===== src/rtl/bcd_digit_adder.sv =====
// -----------------------------------------------------------------------------
// bcd_digit_adder
//   Registered packed-BCD adder. Adds two NUM_DIGITS-digit 8421-BCD operands
//   plus a carry-in, rippling the decimal carry across all digits in one
//   cycle. Sum, carry-out and an invalid-digit flag are registered, so a
//   result appears one cycle after its inputs are sampled.
//
// Ports
//   clk        in   rising-edge clock
//   rst_n      in   asynchronous active-low reset
//   in_valid   in   A/B/Cin valid this cycle
//   A, B       in   packed BCD addends, digit 0 in bits [3:0]
//   Cin        in   decimal carry into digit 0
//   out_valid  out  S/Cout/err hold a result from a valid input
//   S          out  packed BCD sum
//   Cout       out  decimal carry out of the most significant digit
//   err        out  some sampled A or B digit was greater than 9
// -----------------------------------------------------------------------------
module bcd_digit_adder #(
   parameter int unsigned NUM_DIGITS = 1
) (
   input  logic                      clk,
   input  logic                      rst_n,
   input  logic                      in_valid,
   input  logic [4*NUM_DIGITS-1:0]   A,
   input  logic [4*NUM_DIGITS-1:0]   B,
   input  logic                      Cin,
   output logic                      out_valid,
   output logic [4*NUM_DIGITS-1:0]   S,
   output logic                      Cout,
   output logic                      err
);

   logic [4*NUM_DIGITS-1:0] w_sum;
   logic                    w_cout;
   logic                    w_err;
   logic [4:0]              w_t;
   logic                    w_c;
   logic [3:0]              w_a_dig;
   logic [3:0]              w_b_dig;

   logic                    r_valid;
   logic [4*NUM_DIGITS-1:0] r_sum;
   logic                    r_cout;
   logic                    r_err;

   // Ripple decimal carry through all digits. Invalid digits still go
   // through the same correction; only the err flag reports them.
   always_comb begin
      w_sum   = '0;
      w_err   = 1'b0;
      w_c     = Cin;
      w_t     = '0;
      w_a_dig = '0;
      w_b_dig = '0;
      for (int i = 0; i < int'(NUM_DIGITS); i++) begin
         w_a_dig = A[4*i +: 4];
         w_b_dig = B[4*i +: 4];
         w_t     = {1'b0, w_a_dig} + {1'b0, w_b_dig} + {4'b0000, w_c};
         if (w_t > 5'd9) begin
            w_sum[4*i +: 4] = w_t[3:0] + 4'd6;  // wraps mod 16
            w_c             = 1'b1;
         end else begin
            w_sum[4*i +: 4] = w_t[3:0];
            w_c             = 1'b0;
         end
         if ((w_a_dig > 4'd9) || (w_b_dig > 4'd9)) begin
            w_err = 1'b1;
         end
      end
      w_cout = w_c;
   end

   always_ff @(posedge clk or negedge rst_n) begin
      if (!rst_n) begin
         r_valid <= 1'b0;
         r_sum   <= '0;
         r_cout  <= 1'b0;
         r_err   <= 1'b0;
      end else begin
         r_valid <= in_valid;
         if (in_valid) begin
            r_sum  <= w_sum;
            r_cout <= w_cout;
            r_err  <= w_err;
         end
      end
   end

   assign out_valid = r_valid;
   assign S         = r_sum;
   assign Cout      = r_cout;
   assign err       = r_err;

endmodule


===== config.mk =====
export PLATFORM = asap7
export DESIGN_NAME = bcd_digit_adder
export DESIGN_NICKNAME = d
export VERILOG_FILES = /design/src/rtl/bcd_digit_adder.sv
export SDC_FILE = /design/constraint.sdc
export NUM_CORES = 1
export LEC_CHECK = 0
export ABC_CLOCK_PERIOD_IN_PS = 210
export BUFFER_PORTS_ARGS = -buffer_cell BUFx2_ASAP7_75t_R
export CORE_UTILIZATION = 44
export CORNER = BC
export CTS_BUF_LIST = BUFx4_ASAP7_75t_R BUFx8_ASAP7_75t_R BUFx16f_ASAP7_75t_R
export DETAILED_ROUTE_END_ITERATION = 10
export GPL_TIMING_DRIVEN = 0
export HOLD_SLACK_MARGIN = 10.0
export MAX_ROUTING_LAYER = M5
export PLACE_DENSITY = 0.78
export SYNTH_ARGS = -nofsm -noshare
export SYNTH_HDL_FRONTEND = slang
export SYNTH_SLANG_ARGS = --single-unit

===== constraint.sdc =====
# times in ps, capacitances in fF
create_clock -name clk -period 210 [get_ports clk]
set_input_delay 21 -clock clk [delete_from_list [all_inputs] [get_ports clk]]
set_output_delay 21 -clock clk [all_outputs]
set_load 3 [all_outputs]

==> results_tabular.tex, run 1 <==
\begin{tabular}{lr}
\hline
Metric & Value \\
\hline
\multicolumn{2}{l}{\textbf{Detailed routing}} \\
\quad Detail-routed net length per standard cell & 1.07 µm \\
\quad DRC violations left & 0 \\
\quad Amount of wire on M3 after detailed routing & 62 µm \\
\quad Via density per instance & 4.65 \\
\quad WL M2 & 44 µm \\
\quad Via count of the routed design & 544 \\
\quad M4 routed WL & 10 µm \\
\quad First-pass detailed-route iteration total & 2 \\
\quad First-iteration detailed-routing DRC count & 11 \\
\quad Post-route ant nets & 0 \\
\quad Overall routed net length & 125 µm \\
\multicolumn{2}{l}{\textbf{Layout}} \\
\quad Final instance area & 10.3 µm² \\
\quad Count of placed standard cells in the final layout, fillers left out & 117 \\
\quad Layout-stage area growth over the synthesis result & 46.3\% \\
\quad Core utilization of the finished layout & 69.3\% \\
\quad Number of antenna cells inserted & 0 \\
\quad Most common cell after layout, fill and taps aside & BUFx2 \\
\quad Commonest cells after routing, fill and taps aside & BUFx2, INVx1, DFFASRHQNx1, TIEHIx1, OA21x2 \\
\quad Ratio of cells with drive above 1 in the final layout & 48.3\% \\
\quad Total number of nets in the final design & 105 \\
\multicolumn{2}{l}{\textbf{CTS}} \\
\quad Root buffer cell & BUFx4 \\
\quad Clock-pin slew on the worst setup and hold paths & 9 ps \\
\quad Number of sinks driven by the clock tree & 7 \\
\quad Worst skew pair latency & 34 ps \\
\quad TritonCTS buffer count & 3 \\
\quad CTS resizes & 0 \\
\quad Maximum level of the CTS H-tree & 1 \\
\quad Maximum buffer depth of the clock tree & 2 \\
\quad Clock tree from TritonCTS & done \\
\multicolumn{2}{l}{\textbf{Worst setup path}} \\
\quad Nature of the critical path startpoint & primary input \\
\quad Series of cell instances along the critical path & BUFx2, FAx1, INVx1, MAJx2, MAJx2, INVx2, FAx1, BUFx3, NOR2x1, OA21x2, AO221x1 \\
\quad Cell at the slowest stage of the critical path & FAx1 \\
\quad Family with the most delay on the worst path & adder cells \\
\quad Critical Path End Type & flip-flop \\
\quad Crit path kind & in -> reg \\
\quad Number of buffer and inverter instances along the worst setup path & 4 \\
\quad Largest driver fanout on the critical path & 5 \\
\quad Delay of the slowest cell on the worst path & 42 ps \\
\quad CP arrival & 231 ps \\
\quad Required time worst endpoint & 239 ps \\
\multicolumn{2}{l}{\textbf{Placed design}} \\
\quad Placer congestion estimate & 0.568 \\
\quad Area post-placement & 9.46 µm² \\
\quad I/O Buffers & 18 \\
\quad Cell count after placement & 107 \\
\quad Half-perimeter wire length after placement & 105 µm \\
\quad Minimum setup slack after placement & -49.6 ps \\
\multicolumn{2}{l}{\textbf{Synth}} \\
\quad Sequential area share after synthesis & 37.6\% \\
\quad Ranking of synthesized cells by area & DFFASRHQNx1, INVx1, OA21x2 \\
\quad Post-Syn Area per Cell & 0.128 µm² \\
\quad Yosys warning count & 1 \\
\quad Number of register bits inferred by synthesis & 7 \\
\quad Number of distinct standard cells referenced by the synthesized netlist & 18 \\
\quad Cells after Synth & 55 \\
\quad Post-synthesis cell type with the largest combined area & DFFASRHQNx1 \\
\quad Fraction of synthesized cell area taken by the top area cell type & 37.6\% \\
\quad Synth Cell Area & 7.06 µm² \\
\multicolumn{2}{l}{\textbf{Die}} \\
\quad Die span in x & 6.00 µm \\
\quad Die footprint & 36.0 µm² \\
\quad Num rows & 14 \\
\quad Die Ht & 6.00 µm \\
\quad Core Box Area & 14.9 µm² \\
\quad Num ports & 19 \\
\quad Starting density of the core & 47.4\% \\
\multicolumn{2}{l}{\textbf{Timing}} \\
\quad Finish-stage setup viols & 0 \\
\quad Setup Skew & 0 ps \\
\quad Final Hold Viols & 0 \\
\quad Max-slew violation count & 0 \\
\quad Worst-case headroom to the max-slew limit & 71.2\% \\
\quad Worst slew pin tran & 92.1 ps \\
\quad Fraction of the cycle the final worst path needs & 95.8\% \\
\quad Setup ws final & 8.81 ps \\
\quad Final critical-path required period & 201 ps \\
\quad Max Clk Rate & 4970 MHz \\
\quad Worst hold slack & 11.2 ps \\
\quad Post-Route Setup TNS & 0 ps \\
\quad RSZ-0062 raised after global routing & false \\
\multicolumn{2}{l}{\textbf{Pwr}} \\
\quad Leakage & 5.02 nW \\
\quad Power Density & 19900 nW/µm² \\
\quad Peak supply drop & 4990 µV \\
\quad Post-layout total power & 0.205 mW \\
\multicolumn{2}{l}{\textbf{Global routing}} \\
\quad Vias in the first global route & 585 \\
\quad Maximum number of pins on one net before global-route repair & 11 \\
\quad Global-route usage over all layers & 7.08\% \\
\quad Global-route wire length before repair & 239 µm \\
\quad Leftover overflow at the end of global routing & 0 \\
\multicolumn{2}{l}{\textbf{Flow run}} \\
\quad Number of maximum-capacitance constraint violations & 0 \\
\multicolumn{2}{l}{\textbf{Outcome}} \\
\quad Run status & finished, final reports clean \\
\multicolumn{2}{l}{\textbf{Min path}} \\
\quad Worst hold path type & in -> reg \\
\hline
\end{tabular}
==> Yosys cell counts <==
cell type,n
OA211x2,1
NAND2x1,3
MAJx2,2
AO22x1,1
OAI21x1,1
DFFASRHQNx1,7
FAx1,3
NOR2x1,2
XNOR2x1,2
OR3x1,2
AO221x1,1
AO21x1,1
TIEHIx1,1
OA21x2,7
OR2x2,1
OA22x2,2
BUFx3,1
INVx1,17
==> worst paths after layout <==
| path | start | end | slack (ps) | depth (start not counted) |
|---|---|---|---|---|
| worst max-delay path | Cin | S[2]$_DFFE_PN0P_ | 9 | 11 |
| worst min-delay path | in_valid | out_valid$_DFF_PN0_ | 11 | 3 |
| worst max register to register | S[2]$_DFFE_PN0P_ | S[2]$_DFFE_PN0P_ | 128 | 2 |
| worst min register to register | S[1]$_DFFE_PN0P_ | S[1]$_DFFE_PN0P_ | 49 | 2 |
| max in group asynchronous | rst_n | Cout$_DFFE_PN0P_ | 182 | 4 |
| min in group asynchronous | rst_n | S[0]$_DFFE_PN0P_ | 17 | 4 |
==> per-layer routing <==
layer  part of all wire (%)  up-vias  track usage, %
M6                        0        0               -
M4                      8.0       11            2.05
M5                      6.4        0            3.47
M1                        -      220               -
M7                        0        -               -
M2                       35      287            10.2
M3                       50       26            11.0
==> worst register-to-register path, stage by stage, from the launching register on <==
cell and delay [ps]:
DFFASRHQNx1 38, INVx1 10, AO221x1 22
==> cell type report <==
type,instances,area [µm²]
plain buffers,1,0.0875
clock buffers,4,0.408
fillers,99,4.58
inverters,17,0.758
multi-input cells,29,3.53
flip-flops and latches,7,2.65
well taps,28,0.816
tie cells,7,0.306
repair buffers,24,1.76
==> state kept, by name, indices dropped and copies added, names as in the netlist <==
signal / flops
Cout: 1
err: 1
out_valid: 1
S: 4
==> kinds of logic (layout without fill, tap and decap cells) <==
| kind of cell | Yosys count | count (layout) | synth area share [%] |
|---|---|---|---|
| and+or+nand+nor | 8 | 8 | 9.92 |
| DFF | 7 | 7 | 37.6 |
| AOI/OAI and AO/OA | 14 | 14 | 22.7 |
| xor gates and xnor gates | 2 | 2 | 4.96 |
| buffers and inverters | 18 | 46 | 11.8 |
| adders and majority gates | 5 | 5 | 12.4 |
| other | 1 | 7 | 0.620 |
==> repair_timing <==
action | CTS | global route
setup buffers | 1 | 0
hold buffers | 5 | 0
setup endpoints to repair | 3 | 0
hold endpoints to repair | 8 | 0
==> power by group <==
group	internal [mW]	leakage, nW	total (mW)	switching (mW)
Combinational	0.0404	3.88	0.0845	0.0441
Clock	0.0450	0.304	0.0634	0.0183
Sequential	0.0551	0.838	0.0575	0.00239
(Power assumes the default switching activity.)
==> run 2: changes to the inputs <==
PLACE_DENSITY = not set   (was 0.78)
PLACE_DENSITY_LB_ADDON = 0.2   (was not set)
==> results_tabular.tex, run 2 (synthesis gave the netlist of run 1 again) <==
\begin{tabular}{lr}
\hline
Metric & Value \\
\hline
\multicolumn{2}{l}{\textbf{Outcome}} \\
\quad Run status & finished, final reports clean \\
\multicolumn{2}{l}{\textbf{Worst setup path}} \\
\quad Crit path kind & in -> reg \\
\quad Required time worst endpoint & 240 ps \\
\quad CP arrival & 232 ps \\
\quad Critical Path End Type & flip-flop \\
\quad Largest driver fanout on the critical path & 5 \\
\quad Nature of the critical path startpoint & primary input \\
\multicolumn{2}{l}{\textbf{CTS}} \\
\quad Root buffer cell & BUFx4 \\
\quad Clock tree from TritonCTS & done \\
\quad TritonCTS buffer count & 3 \\
\quad Clock-pin slew on the worst setup and hold paths & 10 ps \\
\quad Maximum buffer depth of the clock tree & 2 \\
\quad Worst skew pair latency & 34 ps \\
\quad Maximum level of the CTS H-tree & 1 \\
\quad Number of sinks driven by the clock tree & 7 \\
\quad CTS resizes & 0 \\
\multicolumn{2}{l}{\textbf{Die}} \\
\quad Die span in x & 6.00 µm \\
\quad Die footprint & 36.0 µm² \\
\quad Starting density of the core & 47.4\% \\
\quad Num ports & 19 \\
\quad Die Ht & 6.00 µm \\
\quad Core Box Area & 14.9 µm² \\
\quad Num rows & 14 \\
\multicolumn{2}{l}{\textbf{Flow run}} \\
\quad Number of maximum-capacitance constraint violations & 0 \\
\multicolumn{2}{l}{\textbf{Layout}} \\
\quad Final instance area & 10.3 µm² \\
\quad Count of placed standard cells in the final layout, fillers left out & 117 \\
\quad Number of antenna cells inserted & 0 \\
\quad Ratio of cells with drive above 1 in the final layout & 48.3\% \\
\quad Commonest cells after routing, fill and taps aside & BUFx2, INVx1, DFFASRHQNx1, TIEHIx1, OA21x2 \\
\quad Total number of nets in the final design & 105 \\
\quad Most common cell after layout, fill and taps aside & BUFx2 \\
\quad Core utilization of the finished layout & 69.0\% \\
\quad Largest register FFs & 4 \\
\quad Layout-stage area growth over the synthesis result & 45.7\% \\
\multicolumn{2}{l}{\textbf{Placed design}} \\
\quad I/O Buffers & 18 \\
\quad Half-perimeter wire length after placement & 115 µm \\
\quad Placer congestion estimate & 0.566 \\
\quad Cell count after placement & 107 \\
\quad Minimum setup slack after placement & -52.3 ps \\
\quad Area post-placement & 9.46 µm² \\
\multicolumn{2}{l}{\textbf{Detailed routing}} \\
\quad First-pass detailed-route iteration total & 3 \\
\quad First-iteration detailed-routing DRC count & 19 \\
\quad Via density per instance & 4.63 \\
\quad Detail-routed net length per standard cell & 1.11 µm \\
\quad Post-route ant nets & 0 \\
\quad Via count of the routed design & 542 \\
\quad Overall routed net length & 130 µm \\
\quad DRC violations left & 0 \\
\multicolumn{2}{l}{\textbf{Global routing}} \\
\quad Maximum number of pins on one net before global-route repair & 11 \\
\quad Leftover overflow at the end of global routing & 0 \\
\quad Global-route wire length before repair & 226 µm \\
\quad Global-route usage over all layers & 6.58\% \\
\quad Vias in the first global route & 594 \\
\multicolumn{2}{l}{\textbf{Timing}} \\
\quad Final critical-path required period & 201 ps \\
\quad Max Clk Rate & 4970 MHz \\
\quad RSZ-0062 raised after global routing & false \\
\quad Final Hold Viols & 0 \\
\quad Setup ws final & 8.76 ps \\
\quad Max-slew violation count & 0 \\
\quad Worst slew pin tran & 99.7 ps \\
\quad Worst hold slack & 11.8 ps \\
\quad Finish-stage setup viols & 0 \\
\quad Setup Skew & 0 ps \\
\quad Fraction of the cycle the final worst path needs & 95.8\% \\
\quad Worst-case headroom to the max-slew limit & 68.8\% \\
\quad Post-Route Setup TNS & 0 ps \\
\multicolumn{2}{l}{\textbf{Pwr}} \\
\quad Fraction of power consumed by sequential logic & 29.1\% \\
\quad Power Density & 19300 nW/µm² \\
\quad Gate power share & 42.9\% \\
\quad Leakage & 4.98 nW \\
\quad Peak supply drop & 5180 µV \\
\quad Part of the total power dissipated in the clock network & 28.0\% \\
\quad Fraction of power spent switching nets & 34.0\% \\
\quad Post-layout total power & 0.198 mW \\
\quad Cell-internal power & 0.131 mW \\
\quad Psw & 0.0674 mW \\
\multicolumn{2}{l}{\textbf{Min path}} \\
\quad Worst hold path type & in -> reg \\
\hline
\end{tabular}
[run 2: cell types whose count changed in the layout (fill, tap and decap cells not counted), sizes merged]
cell | previous run | this run
BUF | 29 | 28
INV | 17 | 18
[run 2: cell type report]
cell class	instances	area, µm²
Timing Repair Buffer	24	1.76
Inverter	17	0.758
Clock inverter	1	0.0583
Sequential cell	7	2.65
Tap cell	28	0.816
Clock buffer	3	0.306
Tie cell	7	0.306
Buffer	1	0.0875
Fill cell	97	4.62
Multi-Input combinational cell	29	3.53
[run 2: final timing paths]
path	start	to	slack, ps	cells after the start
hold reg to reg	S[3]$_DFFE_PN0P_	S[3]$_DFFE_PN0P_	49	2
max in group asynchronous	rst_n	Cout$_DFFE_PN0P_	182	4
min in group asynchronous	rst_n	S[1]$_DFFE_PN0P_	16	4
setup / recovery	Cin	S[3]$_DFFE_PN0P_	9	11
setup reg to reg	S[2]$_DFFE_PN0P_	S[2]$_DFFE_PN0P_	128	2
hold / removal	in_valid	out_valid$_DFF_PN0_	12	3
[run 2: power groups by stage]
| stage | logic, mW | clock network [mW] | registers, mW |
|---|---|---|---|
| 2_1_floorplan | 0.0596 | 0 | 0.0582 |
| 3_3_place_gp | 0.0802 | 0 | 0.0585 |
| 3_5_place_dp | 0.0817 | 0 | 0.0586 |
| 4_1_cts | 0.0856 | 0.0555 | 0.0578 |
| 5_1_grt | 0.0892 | 0.0574 | 0.0582 |
| 6_report | 0.0851 | 0.0555 | 0.0577 |
[run 2: worst max-delay path, cell delays in order]
cell	delay, ps
BUFx2	13
FAx1	26
INVx1	10
MAJx2	20
MAJx2	19
INVx2	7
FAx1	42
BUFx3	20
INVx1	6
OA211x2	26
OA22x2	19
[run 2: layer usage]
metal / track usage [%] / part of all wire (%) / routed length (µm)
M5: 3.10 / 6.9 / 9
M6: - / 0 / 0
M4: 1.45 / 6.2 / 8
M7: - / 0 / 0
M3: 11.0 / 52 / 68
M2: 9.06 / 34 / 44
[run 2: repair_timing]
| action | 4_1_cts | 5_1_grt |
|---|---|---|
| endpoints found under the setup margin | 4 | 0 |
| setup buffers | 1 | 0 |
| hold buffers | 5 | 0 |
| hold endpoints to repair | 8 | 0 |
==> run 3: changes to the inputs <==
PLACE_DENSITY_LB_ADDON = 0.3   (was 0.2)
==> results_tabular.tex, run 3 (synthesis gave the netlist of run 1 again) <==
\begin{tabular}{lr}
\hline
Metric & Value \\
\hline
\multicolumn{2}{l}{\textbf{Worst setup path}} \\
\quad Largest driver fanout on the critical path & 5 \\
\quad Required time worst endpoint & 240 ps \\
\quad CP arrival & 228 ps \\
\quad Critical Path End Type & flip-flop \\
\quad Nature of the critical path startpoint & primary input \\
\quad Crit path kind & in -> reg \\
\multicolumn{2}{l}{\textbf{CTS}} \\
\quad Clock tree from TritonCTS & done \\
\quad Root buffer cell & BUFx4 \\
\quad Clock-pin slew on the worst setup and hold paths & 9 ps \\
\quad Number of sinks driven by the clock tree & 7 \\
\quad Maximum level of the CTS H-tree & 1 \\
\quad TritonCTS buffer count & 3 \\
\quad CTS resizes & 0 \\
\quad Maximum buffer depth of the clock tree & 2 \\
\quad Worst skew pair latency & 34 ps \\
\multicolumn{2}{l}{\textbf{Placed design}} \\
\quad Area post-placement & 9.46 µm² \\
\quad Minimum setup slack after placement & -49.7 ps \\
\quad Half-perimeter wire length after placement & 99.5 µm \\
\quad I/O Buffers & 18 \\
\quad Placer congestion estimate & 0.578 \\
\multicolumn{2}{l}{\textbf{Pwr}} \\
\quad Peak supply drop & 4710 µV \\
\quad Power Density & 19900 nW/µm² \\
\quad Leakage & 5.02 nW \\
\multicolumn{2}{l}{\textbf{Timing}} \\
\quad Setup ws final & 12.1 ps \\
\quad Fraction of the cycle the final worst path needs & 94.2\% \\
\quad Worst-case headroom to the max-slew limit & 71.7\% \\
\quad RSZ-0062 raised after global routing & false \\
\quad Finish-stage setup viols & 0 \\
\quad Setup Skew & 0 ps \\
\quad Max Clk Rate & 5050 MHz \\
\quad Final critical-path required period & 198 ps \\
\quad Final Hold Viols & 0 \\
\quad Max-slew violation count & 0 \\
\quad Post-Route Setup TNS & 0 ps \\
\quad Worst slew pin tran & 90.6 ps \\
\multicolumn{2}{l}{\textbf{Die}} \\
\quad Core Box Area & 14.9 µm² \\
\quad Die footprint & 36.0 µm² \\
\quad Die span in x & 6.00 µm \\
\quad Die Ht & 6.00 µm \\
\quad Num ports & 19 \\
\quad Num rows & 14 \\
\quad Starting density of the core & 47.4\% \\
\multicolumn{2}{l}{\textbf{Layout}} \\
\quad Commonest cells after routing, fill and taps aside & BUFx2, INVx1, DFFASRHQNx1, TIEHIx1, OA21x2 \\
\quad Fill cell total of the finished layout & 79 \\
\quad Ratio of cells with drive above 1 in the final layout & 48.3\% \\
\quad Number of antenna cells inserted & 0 \\
\quad Final instance area & 10.3 µm² \\
\quad Core utilization of the finished layout & 69.3\% \\
\quad Largest register FFs & 4 \\
\quad Most common cell after layout, fill and taps aside & BUFx2 \\
\quad Total number of nets in the final design & 105 \\
\quad Layout-stage area growth over the synthesis result & 46.3\% \\
\multicolumn{2}{l}{\textbf{Global routing}} \\
\quad Leftover overflow at the end of global routing & 0 \\
\quad GR Layer Usage M2 & 8.72\% \\
\quad GRT M4 Usage & 0.724\% \\
\quad Global-route usage over all layers & 6.64\% \\
\quad Vias in the first global route & 589 \\
\quad Global-route wire length before repair & 222 µm \\
\quad Grt M3 use & 10.2\% \\
\quad Maximum number of pins on one net before global-route repair & 11 \\
\quad Busiest layer in global routing & M3 \\
\multicolumn{2}{l}{\textbf{Detailed routing}} \\
\quad Via count of the routed design & 566 \\
\quad DRC violations left & 0 \\
\quad First-pass detailed-route iteration total & 2 \\
\quad Overall routed net length & 128 µm \\
\quad Via density per instance & 4.84 \\
\quad Detail-routed net length per standard cell & 1.09 µm \\
\quad First-iteration detailed-routing DRC count & 7 \\
\quad Post-route ant nets & 0 \\
\multicolumn{2}{l}{\textbf{Min path}} \\
\quad Worst hold path type & in -> reg \\
\multicolumn{2}{l}{\textbf{Flow run}} \\
\quad Number of maximum-capacitance constraint violations & 0 \\
\multicolumn{2}{l}{\textbf{Outcome}} \\
\quad Run status & finished, final reports clean \\
\hline
\end{tabular}
-- run 3: through the flow --
step	hold slack [ps]	power [mW]	std cells
floorplan	4.10	0.118	61
global placement	23.1	0.139	107
detailed placement	23.1	0.139	107
CTS	10.9	0.206	117
global route	10.9	0.212	117
finish	11.8	0.205	117
-- run 3: metal layers --
metal  wire length [µm]  vias to the layer above  part of all wire (%)
M1                    -                      221                     -
M4                    7                       15                   5.5
M3                   60                       34                    47
M2                   44                      296                    34
M5                   15                        0                    12
M6                    0                        0                     0
M7                    0                        -                     0
-- run 3: worst max-delay path, stage by stage --
cell and delay [ps]:
BUFx2 13, FAx1 25, INVx1 10, MAJx2 20
MAJx2 19, INVx2 7, FAx1 40, BUFx3 20
INVx1 6, OA211x2 26, OA22x2 19
-- run 3: repair_timing --
item                                    4_1_cts  5_1_grt
endpoints found under the setup margin        3        0
setup buffers                                 1        0
hold endpoints to repair                      8        0
hold buffers                                  5        0
-- run 3: cell type report --
class                   count  area (µm²)  share of cell area, %
multi-input cells          29        3.53                   34.2
flip-flops and latches      7        2.65                   25.7
tie cells                   7       0.306                   2.97
well taps                  28       0.816                   7.91
clock buffers               4       0.408                   3.95
plain buffers               1      0.0875                  0.847
inverters                  17       0.758                   7.34
repair buffers             24        1.76                   17.1
-- run 3: where the power goes --
part	switching (mW)	internal [mW]
combinational	0.0440	0.0404
sequential	0.00252	0.0551
clock	0.0184	0.0450
total	0.0649	0.141
-- run 3: path summary, 6_finish.rpt --
kind	startpoint	end	slack [ps]	depth (start not counted)
worst max register to register	S[2]$_DFFE_PN0P_	S[2]$_DFFE_PN0P_	128	2
min in group asynchronous	rst_n	S[0]$_DFFE_PN0P_	19	4
worst min register to register	S[1]$_DFFE_PN0P_	S[1]$_DFFE_PN0P_	48	2
worst max-delay path	Cin	S[3]$_DFFE_PN0P_	12	11
max in group asynchronous	rst_n	S[1]$_DFFE_PN0P_	180	4
worst min-delay path	in_valid	out_valid$_DFF_PN0_	12	3
